`src/rtl/key_load_sequencer.sv`:
```
// Key load sequencer for a logic-locked controller FSM.
// Fetches the key serially (LSB first plus one even-parity bit) over a
// valid/ready handshake. A checked key is presented on key_out, and the
// locked FSM is held in reset until the release delay has elapsed.
module key_load_sequencer #(
    parameter int KEY_W       = 8,
    parameter int RELEASE_CYC = 4,
    parameter int TIMEOUT     = 255
) (
    input  logic             clk,
    input  logic             rst,
    input  logic             start,
    input  logic             rekey,
    input  logic             key_bit_valid,
    input  logic             key_bit,
    output logic             key_bit_ready,
    output logic [KEY_W-1:0] key_out,
    output logic             key_out_valid,
    output logic             fsm_rst,
    output logic             busy,
    output logic             err
);

    localparam int CW = $clog2(KEY_W + 1);
    localparam int TW = $clog2(TIMEOUT + 1);
    localparam int RW = $clog2(RELEASE_CYC + 1);

    typedef enum logic [2:0] {
        S_IDLE,
        S_LOAD,
        S_CHECK,
        S_RELEASE,
        S_RUN,
        S_ERROR
    } state_t;

    state_t           state_reg, state_next;
    logic [KEY_W-1:0] shreg_reg, shreg_next;
    logic             par_reg, par_next;
    logic [CW-1:0]    cnt_reg, cnt_next;
    logic [TW-1:0]    stall_reg, stall_next;
    logic [RW-1:0]    rel_reg, rel_next;
    logic [KEY_W-1:0] key_out_reg, key_out_next;
    logic             key_valid_reg, key_valid_next;
    logic             fsm_rst_reg, fsm_rst_next;
    logic             ready_reg, ready_next;
    logic             busy_reg, busy_next;
    logic             err_reg, err_next;
    logic             xfer;

    // ready is a registered copy of (state == LOAD), so this is a real handshake
    assign xfer = key_bit_valid && ready_reg;

    // State and output registers; reset discards any partial key immediately
    always_ff @(posedge clk or posedge rst) begin
        if (rst) begin
            state_reg     <= S_IDLE;
            shreg_reg     <= '0;
            par_reg       <= 1'b0;
            cnt_reg       <= '0;
            stall_reg     <= '0;
            rel_reg       <= '0;
            key_out_reg   <= '0;
            key_valid_reg <= 1'b0;
            fsm_rst_reg   <= 1'b1;
            ready_reg     <= 1'b0;
            busy_reg      <= 1'b0;
            err_reg       <= 1'b0;
        end else begin
            state_reg     <= state_next;
            shreg_reg     <= shreg_next;
            par_reg       <= par_next;
            cnt_reg       <= cnt_next;
            stall_reg     <= stall_next;
            rel_reg       <= rel_next;
            key_out_reg   <= key_out_next;
            key_valid_reg <= key_valid_next;
            fsm_rst_reg   <= fsm_rst_next;
            ready_reg     <= ready_next;
            busy_reg      <= busy_next;
            err_reg       <= err_next;
        end
    end

    // Next-state logic; registered outputs are decoded from the next state
    always_comb begin
        state_next     = state_reg;
        shreg_next     = shreg_reg;
        par_next       = par_reg;
        cnt_next       = cnt_reg;
        stall_next     = stall_reg;
        rel_next       = rel_reg;
        key_out_next   = key_out_reg;
        key_valid_next = key_valid_reg;

        case (state_reg)
            S_IDLE: begin
                if (start) begin
                    state_next = S_LOAD;
                    shreg_next = '0;
                    cnt_next   = '0;
                    stall_next = '0;
                end
            end
            S_LOAD: begin
                if (xfer) begin
                    stall_next = '0;
                    if (cnt_reg == CW'(KEY_W)) begin
                        par_next   = key_bit;
                        state_next = S_CHECK;
                    end else begin
                        // Loop-based bit select keeps the index width independent of KEY_W
                        for (int i = 0; i < KEY_W; i++) begin
                            if (cnt_reg == CW'(i)) begin
                                shreg_next[i] = key_bit;
                            end
                        end
                        cnt_next = cnt_reg + CW'(1);
                    end
                end else if (stall_reg == TW'(TIMEOUT - 1)) begin
                    state_next = S_ERROR;
                end else begin
                    stall_next = stall_reg + TW'(1);
                end
            end
            S_CHECK: begin
                if (((^shreg_reg) ^ par_reg) == 1'b0) begin
                    key_out_next   = shreg_reg;
                    key_valid_next = 1'b1;
                    rel_next       = RW'(RELEASE_CYC);
                    state_next     = S_RELEASE;
                end else begin
                    state_next = S_ERROR;
                end
            end
            S_RELEASE: begin
                if (rel_reg == RW'(1)) begin
                    state_next = S_RUN;
                end else begin
                    rel_next = rel_reg - RW'(1);
                end
            end
            S_RUN: begin
                // rekey takes priority over start, which is ignored here anyway
                if (rekey) begin
                    state_next     = S_LOAD;
                    key_out_next   = '0;
                    key_valid_next = 1'b0;
                    shreg_next     = '0;
                    cnt_next       = '0;
                    stall_next     = '0;
                end
            end
            S_ERROR: begin
                if (start) begin
                    state_next = S_LOAD;
                    shreg_next = '0;
                    cnt_next   = '0;
                    stall_next = '0;
                end
            end
            default: state_next = S_IDLE;
        endcase

        // Entering ERROR always withdraws the key from the locked FSM
        if (state_next == S_ERROR) begin
            key_out_next   = '0;
            key_valid_next = 1'b0;
        end

        ready_next   = (state_next == S_LOAD);
        busy_next    = (state_next == S_LOAD) || (state_next == S_CHECK) ||
                       (state_next == S_RELEASE);
        err_next     = (state_next == S_ERROR);
        fsm_rst_next = (state_next != S_RUN);
    end

    assign key_bit_ready = ready_reg;
    assign key_out       = key_out_reg;
    assign key_out_valid = key_valid_reg;
    assign fsm_rst       = fsm_rst_reg;
    assign busy          = busy_reg;
    assign err           = err_reg;

endmodule

```
`config.mk`:
```
export PLATFORM = asap7
export DESIGN_NAME = key_load_sequencer
export DESIGN_NICKNAME = d
export VERILOG_FILES = /design/src/rtl/key_load_sequencer.sv
export SDC_FILE = /design/constraint.sdc
export NUM_CORES = 1
export LEC_CHECK = 0
export BUFFER_PORTS_ARGS = -buffer_cell BUFx2_ASAP7_75t_R
export CAP_MARGIN = 20
export CORE_ASPECT_RATIO = 1.5
export CORE_UTILIZATION = 55
export CORNER = TC
export CTS_CLUSTER_DIAMETER = 50
export CTS_CLUSTER_SIZE = 8
export DETAILED_ROUTE_END_ITERATION = 6
export PLACE_DENSITY = 0.85
export SYNTH_ARGS = -nofsm -noshare
export SYNTH_HDL_FRONTEND = slang
export SYNTH_SLANG_ARGS = --single-unit
```
`constraint.sdc`:
```
# times in ps, capacitances in fF
create_clock -name clk -period 935 [get_ports clk]
set_clock_uncertainty 20 [all_clocks]
set_input_delay 187 -clock clk [delete_from_list [all_inputs] [get_ports clk]]
set_output_delay 187 -clock clk [all_outputs]
set_load 0.5 [all_outputs]
```
=== Word-level counts from Yosys, hierarchy flattened ===
Cells that the tools add are included.

* Register bits after elaboration: 40
* Input bits: 6
* Logic and storage cells: 122

* $add $sub $neg: 3
* Equality and inequality tests: 37
* Mux-type cells: 39
* Bitwise logic cells: 1
* Reduce and logical (&&, ||, !) cells: 23

{| class="wikitable"
|+ Operator list
! kind !! number
|-
| $mux W8 || 8
|-
| $pmux W8 S3 || 2
|-
| $reduce_and A6 Y1 || 8
|-
| $mux W3 || 9
|-
| $ne A2 B2 Y1 const B || 13
|-
| $eq A4 B3 Y1 const B || 4
|-
| $mux W4 || 4
|-
| $pmux W8 S2 || 1
|-
| $pmux W3 S5 || 1
|-
| $eq A3 B2 Y1 const B || 4
|-
| $ne A3 B3 Y1 const B || 4
|-
| $pmux W4 S3 || 1
|-
| $mux W1 || 11
|-
| $eq A3 B1 Y1 const B || 3
|-
| $eq A3 B3 Y1 const B || 3
|-
| $reduce_and A3 Y1 || 3
|-
| $add A8 B1 Y8 const B || 1
|-
| $eq A4 B2 Y1 const B || 2
|-
| $eq A8 B8 Y1 const B || 1
|-
| $reduce_xor A8 Y1 || 1
|-
| $pmux W3 S2 || 1
|-
| $reduce_bool A3 Y1 || 2
|-
| $reduce_and A5 Y1 || 1
|-
| $add A4 B1 Y4 const B || 1
|-
| 13 further kinds || 14
|}

=== Logic depth before layout (Yosys ltp) ===
Gate-level depths: netlist (run 1).

* Depth in word-level cells: 7
* Gate-level depth with buffers: 8
* Gate-level depth less buffers: 6

=== Least setup slack after synthesis (run 1) ===
No wires, ideal clock.

* Kind: input port to flip-flop
* From: input port start
* To: register stall_reg[6]
* Library setup time: 18.5 ps
* Arrival time: 366.8 ps
* Required time: 896.5 ps
* Setup slack: 529.7 ps
* Cell stages on the path: 6
* Buffers on the path: 0
* Cells stage by stage: AND2x4 -> AOI211x1 -> OR3x2 -> OR5x1 -> XOR2x2 -> AND2x4

* Longest elaborated chain between the ends: 2

{| class="wikitable"
|+ RTL lines
! what !! RTL line !! RTL
|-
| from (decl) || 12 || <nowiki>input logic start,</nowiki>
|-
| $ne A2 B1 Y1 (no line) || n/a ||
|-
| $reduce_and A4 Y1 (no line) || n/a ||
|-
| to (signal assigned) || 74 || <nowiki>stall_reg <= stall_next;</nowiki>
|-
| to (decl) || 41 || <nowiki>logic [TW-1:0] stall_reg, stall_next;</nowiki>
|}

No other way between the ends.
A chain may end at the register's enable or synchronous reset.

=== Worst setup path in the final report (run 1) ===
Same ends and word-level chain as after synthesis.

==> results of run 1 <==
worst paths after layout:
check | slack (ps) | depth (start not counted) | start | end
max | 557 | 7 | start | stall_reg[6]$_DFFE_PP0P_
min | 36 | 1 | key_out[5]$_DFFE_PP0P_ | key_out[5]$_DFFE_PP0P_
max reg2reg | 580 | 6 | state_reg[1]$_DFF_PP0_ | key_out[4]$_DFFE_PP0P_
min reg2reg | 36 | 1 | key_out[5]$_DFFE_PP0P_ | key_out[5]$_DFFE_PP0P_
max in group asynchronous | 688 | 3 | rst | fsm_rst$_DFF_PP1_
min in group asynchronous | 147 | 3 | rst | key_out[4]$_DFFE_PP0P_
routing by layer:
metal	up-vias	track usage (%)	share of wire, %
M7	-	0	0
M6	0	0	0
M5	0	2.68	3.0
M4	14	1.70	5.8
M3	97	17.8	57
M2	1342	15.0	34
M1	919	-	-
where the power goes:
| part | switching [mW] | total, mW | internal, mW |
|---|---|---|---|
| sequential | 0.0241 | 0.0983 | 0.0742 |
| clock | 0.0168 | 0.0282 | 0.0114 |
| combinational | 0.0867 | 0.169 | 0.0826 |
| total | 0.128 | 0.296 | 0.168 |
critical path, cell delays in order:
cell	delay (ps)
BUFx2	19
AND2x4	22
AOI211x1	10
OR3x2	47
OR5x1	55
XOR2x2	38
AND2x4	18
cells in the mapped netlist (all sizes together) (6+ instances only):
library cell / n / area share (%)
OR3: 12 / 3.0
INV: 41 / 5.2
BUF: 8 / 2.8
AO32: 9 / 2.9
AND4: 6 / 1.8
AND2: 22 / 6.0
XNOR2: 10 / 4.6
OA21: 11 / 3.1
AND3: 10 / 2.8
NAND2: 18 / 4.9
AO21: 14 / 3.4
OR4: 8 / 2.3
DFFASRHQN: 40 / 42
OAI22: 6 / 2.4
AOI21: 6 / 1.9
layout make-up:
cell class,instances,area (um^2)
clock buffers,7,0.642
well taps,72,2.10
fillers,361,22.7
flip-flops and latches,40,15.2
inverters,41,1.87
tie cells,40,1.75
repair buffers,19,1.40
multi-input cells,159,17.9
clock inverters,1,0.0729
cells by family after synthesis:
logic type	count (synthesis)
buf+inv	49
other cells	1
flops	40
xor+xnor	12
compound gates	62
simple gates	85
layout by cell type, fill, tap and decap left out, types with 9 or more instances in the layout:
| cell type | netlist | routed |
|---|---|---|
| OA21x2 | 11 | 11 |
| DFFASRHQNx1 | 40 | 40 |
| BUFx2 | 1 | 24 |
| AO32x1 | 9 | 9 |
| INVx1 | 39 | 39 |
| TIEHIx1 | 1 | 40 |
| NAND2x1 | 15 | 15 |
| AO21x1 | 14 | 14 |
| AND2x2 | 18 | 18 |
| OR3x1 | 11 | 11 |
through the flow:
| stage | setup slack (ps) | hold WS, ps |
|---|---|---|
| 2_1_floorplan | 530 | 35.6 |
| 3_3_place_gp | 502 | 37.8 |
| 3_5_place_dp | 501 | 37.8 |
| 4_1_cts | 559 | 36.2 |
| 5_1_grt | 555 | 37.6 |
| 6_report | 557 | 36.1 |
==> reports/results.ini, run 1 <==
[yosys]
synth_comb_area_leader=simple AND/OR/NAND/NOR gates
synth_fa_ha_area_share_pct=0
synth_compound_area_share_pct=20.4
ys_types=42
yosysWarnings=1
synthXorXnorAreaFrac_pct=5.52
synth.cell_area_um2=35.9
synthSimpleGateAreaFrac_pct=23.8
syn_area_per_cell_um2=0.144
synth-main-ff-cell=DFFASRHQNx1
ys_seq_elements=40
postSynthCellCount=249
synthArstFlopShare_pct=100
seq_area_frac_synth_pct=42.2

[die]
die_h_um=11.9
coreArea_um2=63.5
dieArea_um2=102
ios=19
chipWidth_um=8.60
start_util_pct=56.6
num_rows=36

[drt]
viasPerCell=6.26
ant_nets=0
routed-wl-m3_um=342
drt_iter0_markers=43
via_count=2372
first_pass_iters=3
wl_m4_um=35
detail_route.wl_per_cell_um=1.59
totalWireLength_um=601
drc=0
wl_m2_um=204

[clocking]
root_buffer=BUFx2
clk_pin_slew_worst_paths_ps=37
clock_latency_ps=55
postCtsSetupBuffers=0
cts.sinks=40
h-tree-depth=2
hold_buffers=0
cts_tree=done
cts_max_path_buffers=2
cts_resized=0
cts_made_buffers=5

[placed_design]
dp.cells=371
dp_hpwl_um=453
numPortBuffers=18
gp_congestion=0.508
postPlaceCellArea_um2=40.1

[final_layout]
syn_to_final_growth_pct=13.7
layout-drive-gt1-share_pct=28.0
fin_nets=312
utilization_pct=64.3
final_area_um2=40.9
num_antenna_cells=0
final_cells=379

[setup_path]
cp.arrival_ps=397
endpoint_kind=flop
path_class=in2reg
start_kind=primary input
path_max_fanout=6
required_ps=954

[power_and_ir_drop]
p_leak_nw=26.8
peakVddDrop_uv=1730
power_density_nw_per_um2=7240
power.total_mw=0.296

[global_routing]
grt_pass1_wl_mm=1.01
grt.overflow.total=0
grt_util_all_layers_pct=7.70
grt_max_degree=41
grt_pass1_vias=2200

[timing]
setup_viol_count_final=0
clock.fmax_mhz=2650
fin_crit_ps=378
max_slew_margin_pct=62.8
hold_viol_final=0
worst_slew_pin_slew_ps=119
setup_tns_ps=0
slew_viol_final=0
rsz0062_at_grt=false
fin_crit_sh_pct=40.4

[run_status]
status=completed

[flow_run]
cap_violations=0

[min_path]
hold_path.class=reg2reg

No activity file was read; power rests on OpenSTA's default activity.
==> run 2: changes to the inputs <==
ABC_AREA = 1   (was unset)
clock period = 370 ps   (was 935 ps; I/O delays follow)
==> reports/results.ini, run 2 <==
[yosys]
synth-main-ff-cell=DFFASRHQNx1
yosysWarnings=1  ; unchanged
ys_seq_elements=40  ; unchanged
synth_area_leaders=DFFASRHQNx1 (41%), NAND2x1 (7.8%), NOR2x1 (7.1%)
syn_area_per_cell_um2=0.128  ; -11%
synthArstFlopShare_pct=100  ; unchanged
synth.cell_area_um2=37.0  ; +2.9%
ys_types=30  ; -29%
synth_most_common_cell=INVx1
postSynthCellCount=289  ; +16%
synth_top_area_cell=DFFASRHQNx1
synthTopCellsByCount=INVx1 (54), DFFASRHQNx1 (40), NAND2x1 (33)
yosys.area.top_type_share_pct=41.0  ; -1.2 points
seq_area_frac_synth_pct=41.0  ; -1.2 points

[drt]
drc=0  ; unchanged
via_count=2669  ; +13%
viasPerCell=5.74  ; -8.3%
drt_iter0_markers=36  ; -16%
totalWireLength_um=662  ; +10%
ant_nets=0  ; unchanged
detail_route.wl_per_cell_um=1.42  ; -10%
first_pass_iters=2  ; -1

[clocking]
cts_made_buffers=5  ; unchanged
cts_max_path_buffers=2  ; unchanged
clock_latency_ps=55  ; about the same
clk_pin_slew_worst_paths_ps=39  ; +2 ps
root_buffer=BUFx2
cts_tree=done
h-tree-depth=2  ; unchanged
hold_buffers=0  ; unchanged
cts.sinks=40  ; unchanged

[setup_path]
crit-reg2reg-launch=shreg_reg[5]$_DFFE_PP0P_
rr_endpoint=key_out[5]$_DFFE_PP0P_
endpoint_kind=flop
start_kind=flop
path_max_fanout=5  ; -1
required_ps=388  ; -567 ps
rrSetupSlack_ps=-2  ; -582 ps
cp-startpoint=shreg_reg[5]$_DFFE_PP0P_
path_class=reg2reg
crit_path_end=key_out[5]$_DFFE_PP0P_
cp.arrival_ps=390  ; -7 ps
reg2reg_depth=12  ; +6

[final_layout]
num_antenna_cells=0  ; unchanged
mostFrequentLayoutCell=INVx1
layout-drive-gt1-share_pct=29.5  ; +1.5 points
fin_nets=398  ; +28%
num-fill-cells=320  ; -11%
final_area_um2=46.4  ; +14%
final_cells=465  ; +23%
final_cell_mix=INVx1 (53), BUFx3 (41), DFFASRHQNx1 (40), TIEHIx1 (40), NAND2x1 (33)
syn_to_final_growth_pct=25.5

[min_path]
hold_path.class=in2async

[global_routing]
grt.overflow.total=0  ; unchanged
grt_util_all_layers_pct=7.90  ; +0.20 points
grt_pass1_wl_mm=1.11  ; +9.5%
grt_max_degree=41  ; unchanged
grt_pass1_vias=2611  ; +19%

[power_and_ir_drop]
peakVddDrop_uv=4360  ; +150%
power_density_nw_per_um2=19600  ; +170%
p_leak_nw=35.2  ; +31%

[die]
num_rows=36  ; unchanged
ios=19  ; unchanged
die_h_um=12.0  ; +1.2%
coreArea_um2=64.6  ; +1.7%
chipWidth_um=8.70  ; +1.1%
dieArea_um2=105  ; +2.3%
start_util_pct=57.3  ; +0.70 points

[timing]
worst_slew_pin_slew_ps=67.1  ; -51.8 ps
hold_viol_final=0  ; unchanged
setup_tns_ps=-10.9  ; -10.9 ps
setup_viol_count_final=6  ; +6
max_slew_margin_pct=79.0  ; +16 points
fin_crit_sh_pct=101
rsz0062_at_grt=true
slew_viol_final=0  ; unchanged
final.setup.worst_slack_ps=-2.28  ; -560 ps
clock.fmax_mhz=2690
fin_crit_ps=372

[placed_design]
dp.cells=440  ; +19%
numPortBuffers=18  ; unchanged
dp_hpwl_um=516  ; +14%
gp_congestion=0.515  ; +1.4%
postPlaceCellArea_um2=44.1  ; +9.8%
place_ws_ps=-5.09  ; -506 ps

[flow_run]
cap_violations=0  ; unchanged

[run_status]
violations=negative setup slack
status=finished, violations left

## run 2: cells by family after synthesis
kind of cell | share of synthesized area (%)
AND/OR/NAND/NOR | 27.1
AO/OA/AOI/OAI | 19.9
buffers and inverters | 8.47
flip-flops | 41.0
XOR/XNOR | 3.47
other | 0.118
## run 2: power by group
| part | internal (mW) | total [mW] | switching [mW] | leakage (nW) |
|---|---|---|---|---|
| sequential | 0.173 | 0.202 | 0.0287 | 6.40 |
| clock | 0.0257 | 0.0705 | 0.0447 | 0.784 |
| combinational | 0.300 | 0.636 | 0.336 | 28.0 |
## run 2: metrics by stage
| stage | hold slack [ps] | util, % | total power [mW] |
|---|---|---|---|
| finish | 19.7 | 71.9 | 0.909 |
| global route | 19.9 | 71.9 | 0.946 |
| CTS | 19.9 | 70.8 | 0.886 |
| detailed placement | 37.9 | 68.3 | 0.787 |
| global placement | 37.1 | 68.3 | 0.778 |
| floorplan | 35.1 | - | 0.673 |
## run 2: worst min path at each step
stage                         startpoint                   endpoint  slack [ps]  depth (start not counted)
2_1_floorplan  key_out_valid$_DFFE_PP0P_  key_out_valid$_DFFE_PP0P_          35                          1
3_3_place_gp   key_out_valid$_DFFE_PP0P_  key_out_valid$_DFFE_PP0P_          37                          1
3_5_place_dp   key_out_valid$_DFFE_PP0P_  key_out_valid$_DFFE_PP0P_          38                          1
4_1_cts                              rst     rel_reg[0]$_DFFE_PP0P_          20                          3
5_1_grt                              rst     rel_reg[0]$_DFFE_PP0P_          20                          3
6_report                             rst     rel_reg[0]$_DFFE_PP0P_          20                          3
## run 2: final cells by class
cell class,instances,area [um^2],area share [%]
tap,72,2.10,4.52
multi-input combinational,185,18.8,40.6
tie,40,1.75,3.77
clock buffer,6,0.539,1.16
inverter,59,2.68,5.78
timing repair buffer,61,5.19,11.2
clock inverter,2,0.175,0.377
sequential,40,15.2,32.7
## run 2: worst max-delay path: stages, from the launching register on
cell and delay (ps):
DFFASRHQNx1 75, BUFx3 30, XNOR2x2 32, NOR2x1 16, OAI21x1 18, NAND3x1 17
NAND2x2 17, AOI21x1 22, NAND3x2 23, OAI21x1 18, OAI21x1 35, NAND2x1 16
NAND2x1 14
## run 2: timing repair
action	4_1_cts	5_1_grt
endpoints found under the setup margin	7	15
gates cloned	0	1
setup buffers	10	6
gates resized for setup	2	1
pin swaps	11	15
## run 2: metal layers
metal | vias to the layer above | global-route usage [%] | wire [um]
M7 | - | 0 | 0
M6 | 0 | 0 | 0
M5 | 0 | 1.90 | 15
M4 | 18 | 1.52 | 41
M3 | 111 | 19.5 | 402
M2 | 1457 | 14.7 | 203
M1 | 1083 | - | -
==> run 3: changes to the inputs <==
ABC_AREA = unset   (was 1)
==> reports/results.ini, run 3 (same netlist as run 1, synthesis figures left out) <==
[drt]
detail_route.wl_per_cell_um=1.61  ; +13%
routed-wl-m3_um=360  ; -10%
wl_m4_um=37  ; -9.8%
ant_nets=0  ; unchanged
first_pass_iters=2  ; unchanged
viasPerCell=6.30  ; +9.8%
drt_iter0_markers=45  ; +25%
totalWireLength_um=619  ; -6.5%
drc=0  ; unchanged
via_count=2421  ; -9.3%
wl_m2_um=204  ; +0.49%

[setup_path]
cp_slowest_cell=DFFASRHQNx1
cp.arrival_ps=357  ; -33 ps
endpoint_kind=flop
rrSetupSlack_ps=32  ; +34 ps
start_kind=flop
crit_path_max_incr_delay_ps=95  ; +20 ps
crit-reg2reg-launch=state_reg[2]$_DFF_PP0_
reg2reg_depth=6  ; -6
path_class=reg2reg
rr_endpoint=stall_reg[6]$_DFFE_PP0P_
cp_cell_sequence=INVx3 > AOI211x1 > OR3x2 > OR5x1 > XOR2x2 > AND2x4
path_max_fanout=8  ; +3
required_ps=389  ; about the same

[global_routing]
grt.overflow.total=0  ; unchanged
grt_pass1_wl_mm=1.04  ; -5.8%
grt_util_all_layers_pct=7.93  ; +0.034 points
grt_pass1_vias=2257  ; -14%
grt_max_degree=41  ; unchanged

[final_layout]
final_cell_mix=DFFASRHQNx1 (40), TIEHIx1 (40), INVx1 (39), BUFx2 (24), AND2x2 (18)
layout-drive-gt1-share_pct=29.2  ; -0.35 points
num_antenna_cells=0  ; unchanged
final_cells=384  ; -17%
utilization_pct=65.0  ; -6.9 points
fin_nets=317  ; -20%
num-fill-cells=319  ; -0.31%
syn_to_final_growth_pct=14.9

[die]
ios=19  ; unchanged
dieArea_um2=102  ; -2.3%
num_rows=36  ; unchanged
die_h_um=11.9  ; -1.2%
start_util_pct=56.6  ; -0.70 points
coreArea_um2=63.5  ; -1.6%
chipWidth_um=8.60  ; -1.1%

[timing]
fin_crit_ps=338  ; -34.4 ps
final.setup.worst_slack_ps=32.1  ; +34.4 ps
fin_crit_sh_pct=91.3  ; -9.3 points
clock.fmax_mhz=2960  ; +10%
hold_viol_final=0  ; unchanged
max_slew_margin_pct=60.4  ; -19 points
setup_tns_ps=0  ; +10.9 ps
worst_slew_pin_slew_ps=127  ; +59.7 ps
slew_viol_final=0  ; unchanged
rsz0062_at_grt=false
setup_viol_count_final=0  ; -6

[min_path]
hold-path-endpoint=par_reg$_DFFE_PP0P_
hold_path.class=in2reg
holdCritStartpoint=key_bit
whs_path_depth=2

[clocking]
cts_max_path_buffers=2  ; unchanged
hold_buffers=0  ; unchanged
cts_resized=0  ; -2
h-tree-depth=2  ; unchanged
clock_latency_ps=54  ; about the same
postCtsSetupBuffers=0  ; -10
cts_tree=done
cts_made_buffers=5  ; unchanged
clk_pin_slew_worst_paths_ps=37  ; -2 ps
root_buffer=BUFx2
cts.sinks=40  ; unchanged

[power_and_ir_drop]
p_leak_nw=27.6  ; -22%
peakVddDrop_uv=3930  ; -9.8%
power_density_nw_per_um2=18300  ; -6.7%

[placed_design]
gp_congestion=0.505  ; -2.0%
dp_hpwl_um=472  ; -8.6%
dp.cells=376  ; -15%
numPortBuffers=18  ; unchanged
place_ws_ps=43.7  ; +48.8 ps

[run_status]
status=completed

[flow_run]
cap_violations=0  ; unchanged

-- run 3: cell count changes in the layout (fill, tap and decap cells not counted), sizes merged, moves of 7 or more --
cell / delta
OR3: +8
INV: -19
BUF: -36
NAND2: -16
NOR2: -26
AO21: -7
AND3: -9
OAI21: -9
AND2: +11
-- run 3: worst max-delay path: cells and delay by family, from the launching register on --
| family | cells | cell delay, ps |
|---|---|---|
| AO/OA/AOI/OAI | 1 | 20 |
| XOR/XNOR | 1 | 38 |
| buffers and inverters | 1 | 26 |
| flip-flops | 1 | 95 |
| AND/OR/NAND/NOR | 3 | 122 |
-- run 3: per-stage QoR --
step                      power [mW]  cell area (um^2)  hold WS (ps)
after floorplan                0.636              37.6          35.6
after global placement         0.679              40.6          37.8
after detailed placement       0.685              40.6          37.9
after CTS                      0.754              41.3          19.3
after global routing           0.783              41.3          16.2
final                          0.754              41.3          19.6
-- run 3: per-layer routing --
layer	GRT usage (%)	up-vias	share of wire, %
M6	0	0	0
M5	2.51	0	2.7
M1	-	928	-
M4	1.34	17	6.0
M7	0	-	0
M2	15.0	1351	33
M3	19.3	125	58
-- run 3: cell type report --
class                           count  area, um^2  share of cell area (%)
Tap cell                           72        2.10                    5.08
Tie cell                           40        1.75                    4.24
Clock inverter                      1      0.0729                   0.177
Timing Repair Buffer               24        1.84                    4.45
Multi-Input combinational cell    159        17.9                    43.3
Clock buffer                        7       0.642                    1.55
Sequential cell                    40        15.2                    36.7
Inverter                           41        1.87                    4.52
-- run 3: where the power goes --
group	switching [mW]	internal (mW)
registers	0.0548	0.187
logic	0.227	0.213
clock network	0.0425	0.0288
-- run 3: worst max-delay path by stage --
stage / startpoint / to / depth (start not counted)
global route: state_reg[2]$_DFF_PP0_ / stall_reg[6]$_DFFE_PP0P_ / 6
floorplan: state_reg[2]$_DFF_PP0_ / stall_reg[6]$_DFFE_PP0P_ / 6
detailed placement: state_reg[2]$_DFF_PP0_ / stall_reg[6]$_DFFE_PP0P_ / 6
finish: state_reg[2]$_DFF_PP0_ / stall_reg[6]$_DFFE_PP0P_ / 6
global placement: start / stall_reg[6]$_DFFE_PP0P_ / 7
CTS: state_reg[2]$_DFF_PP0_ / stall_reg[6]$_DFFE_PP0P_ / 6
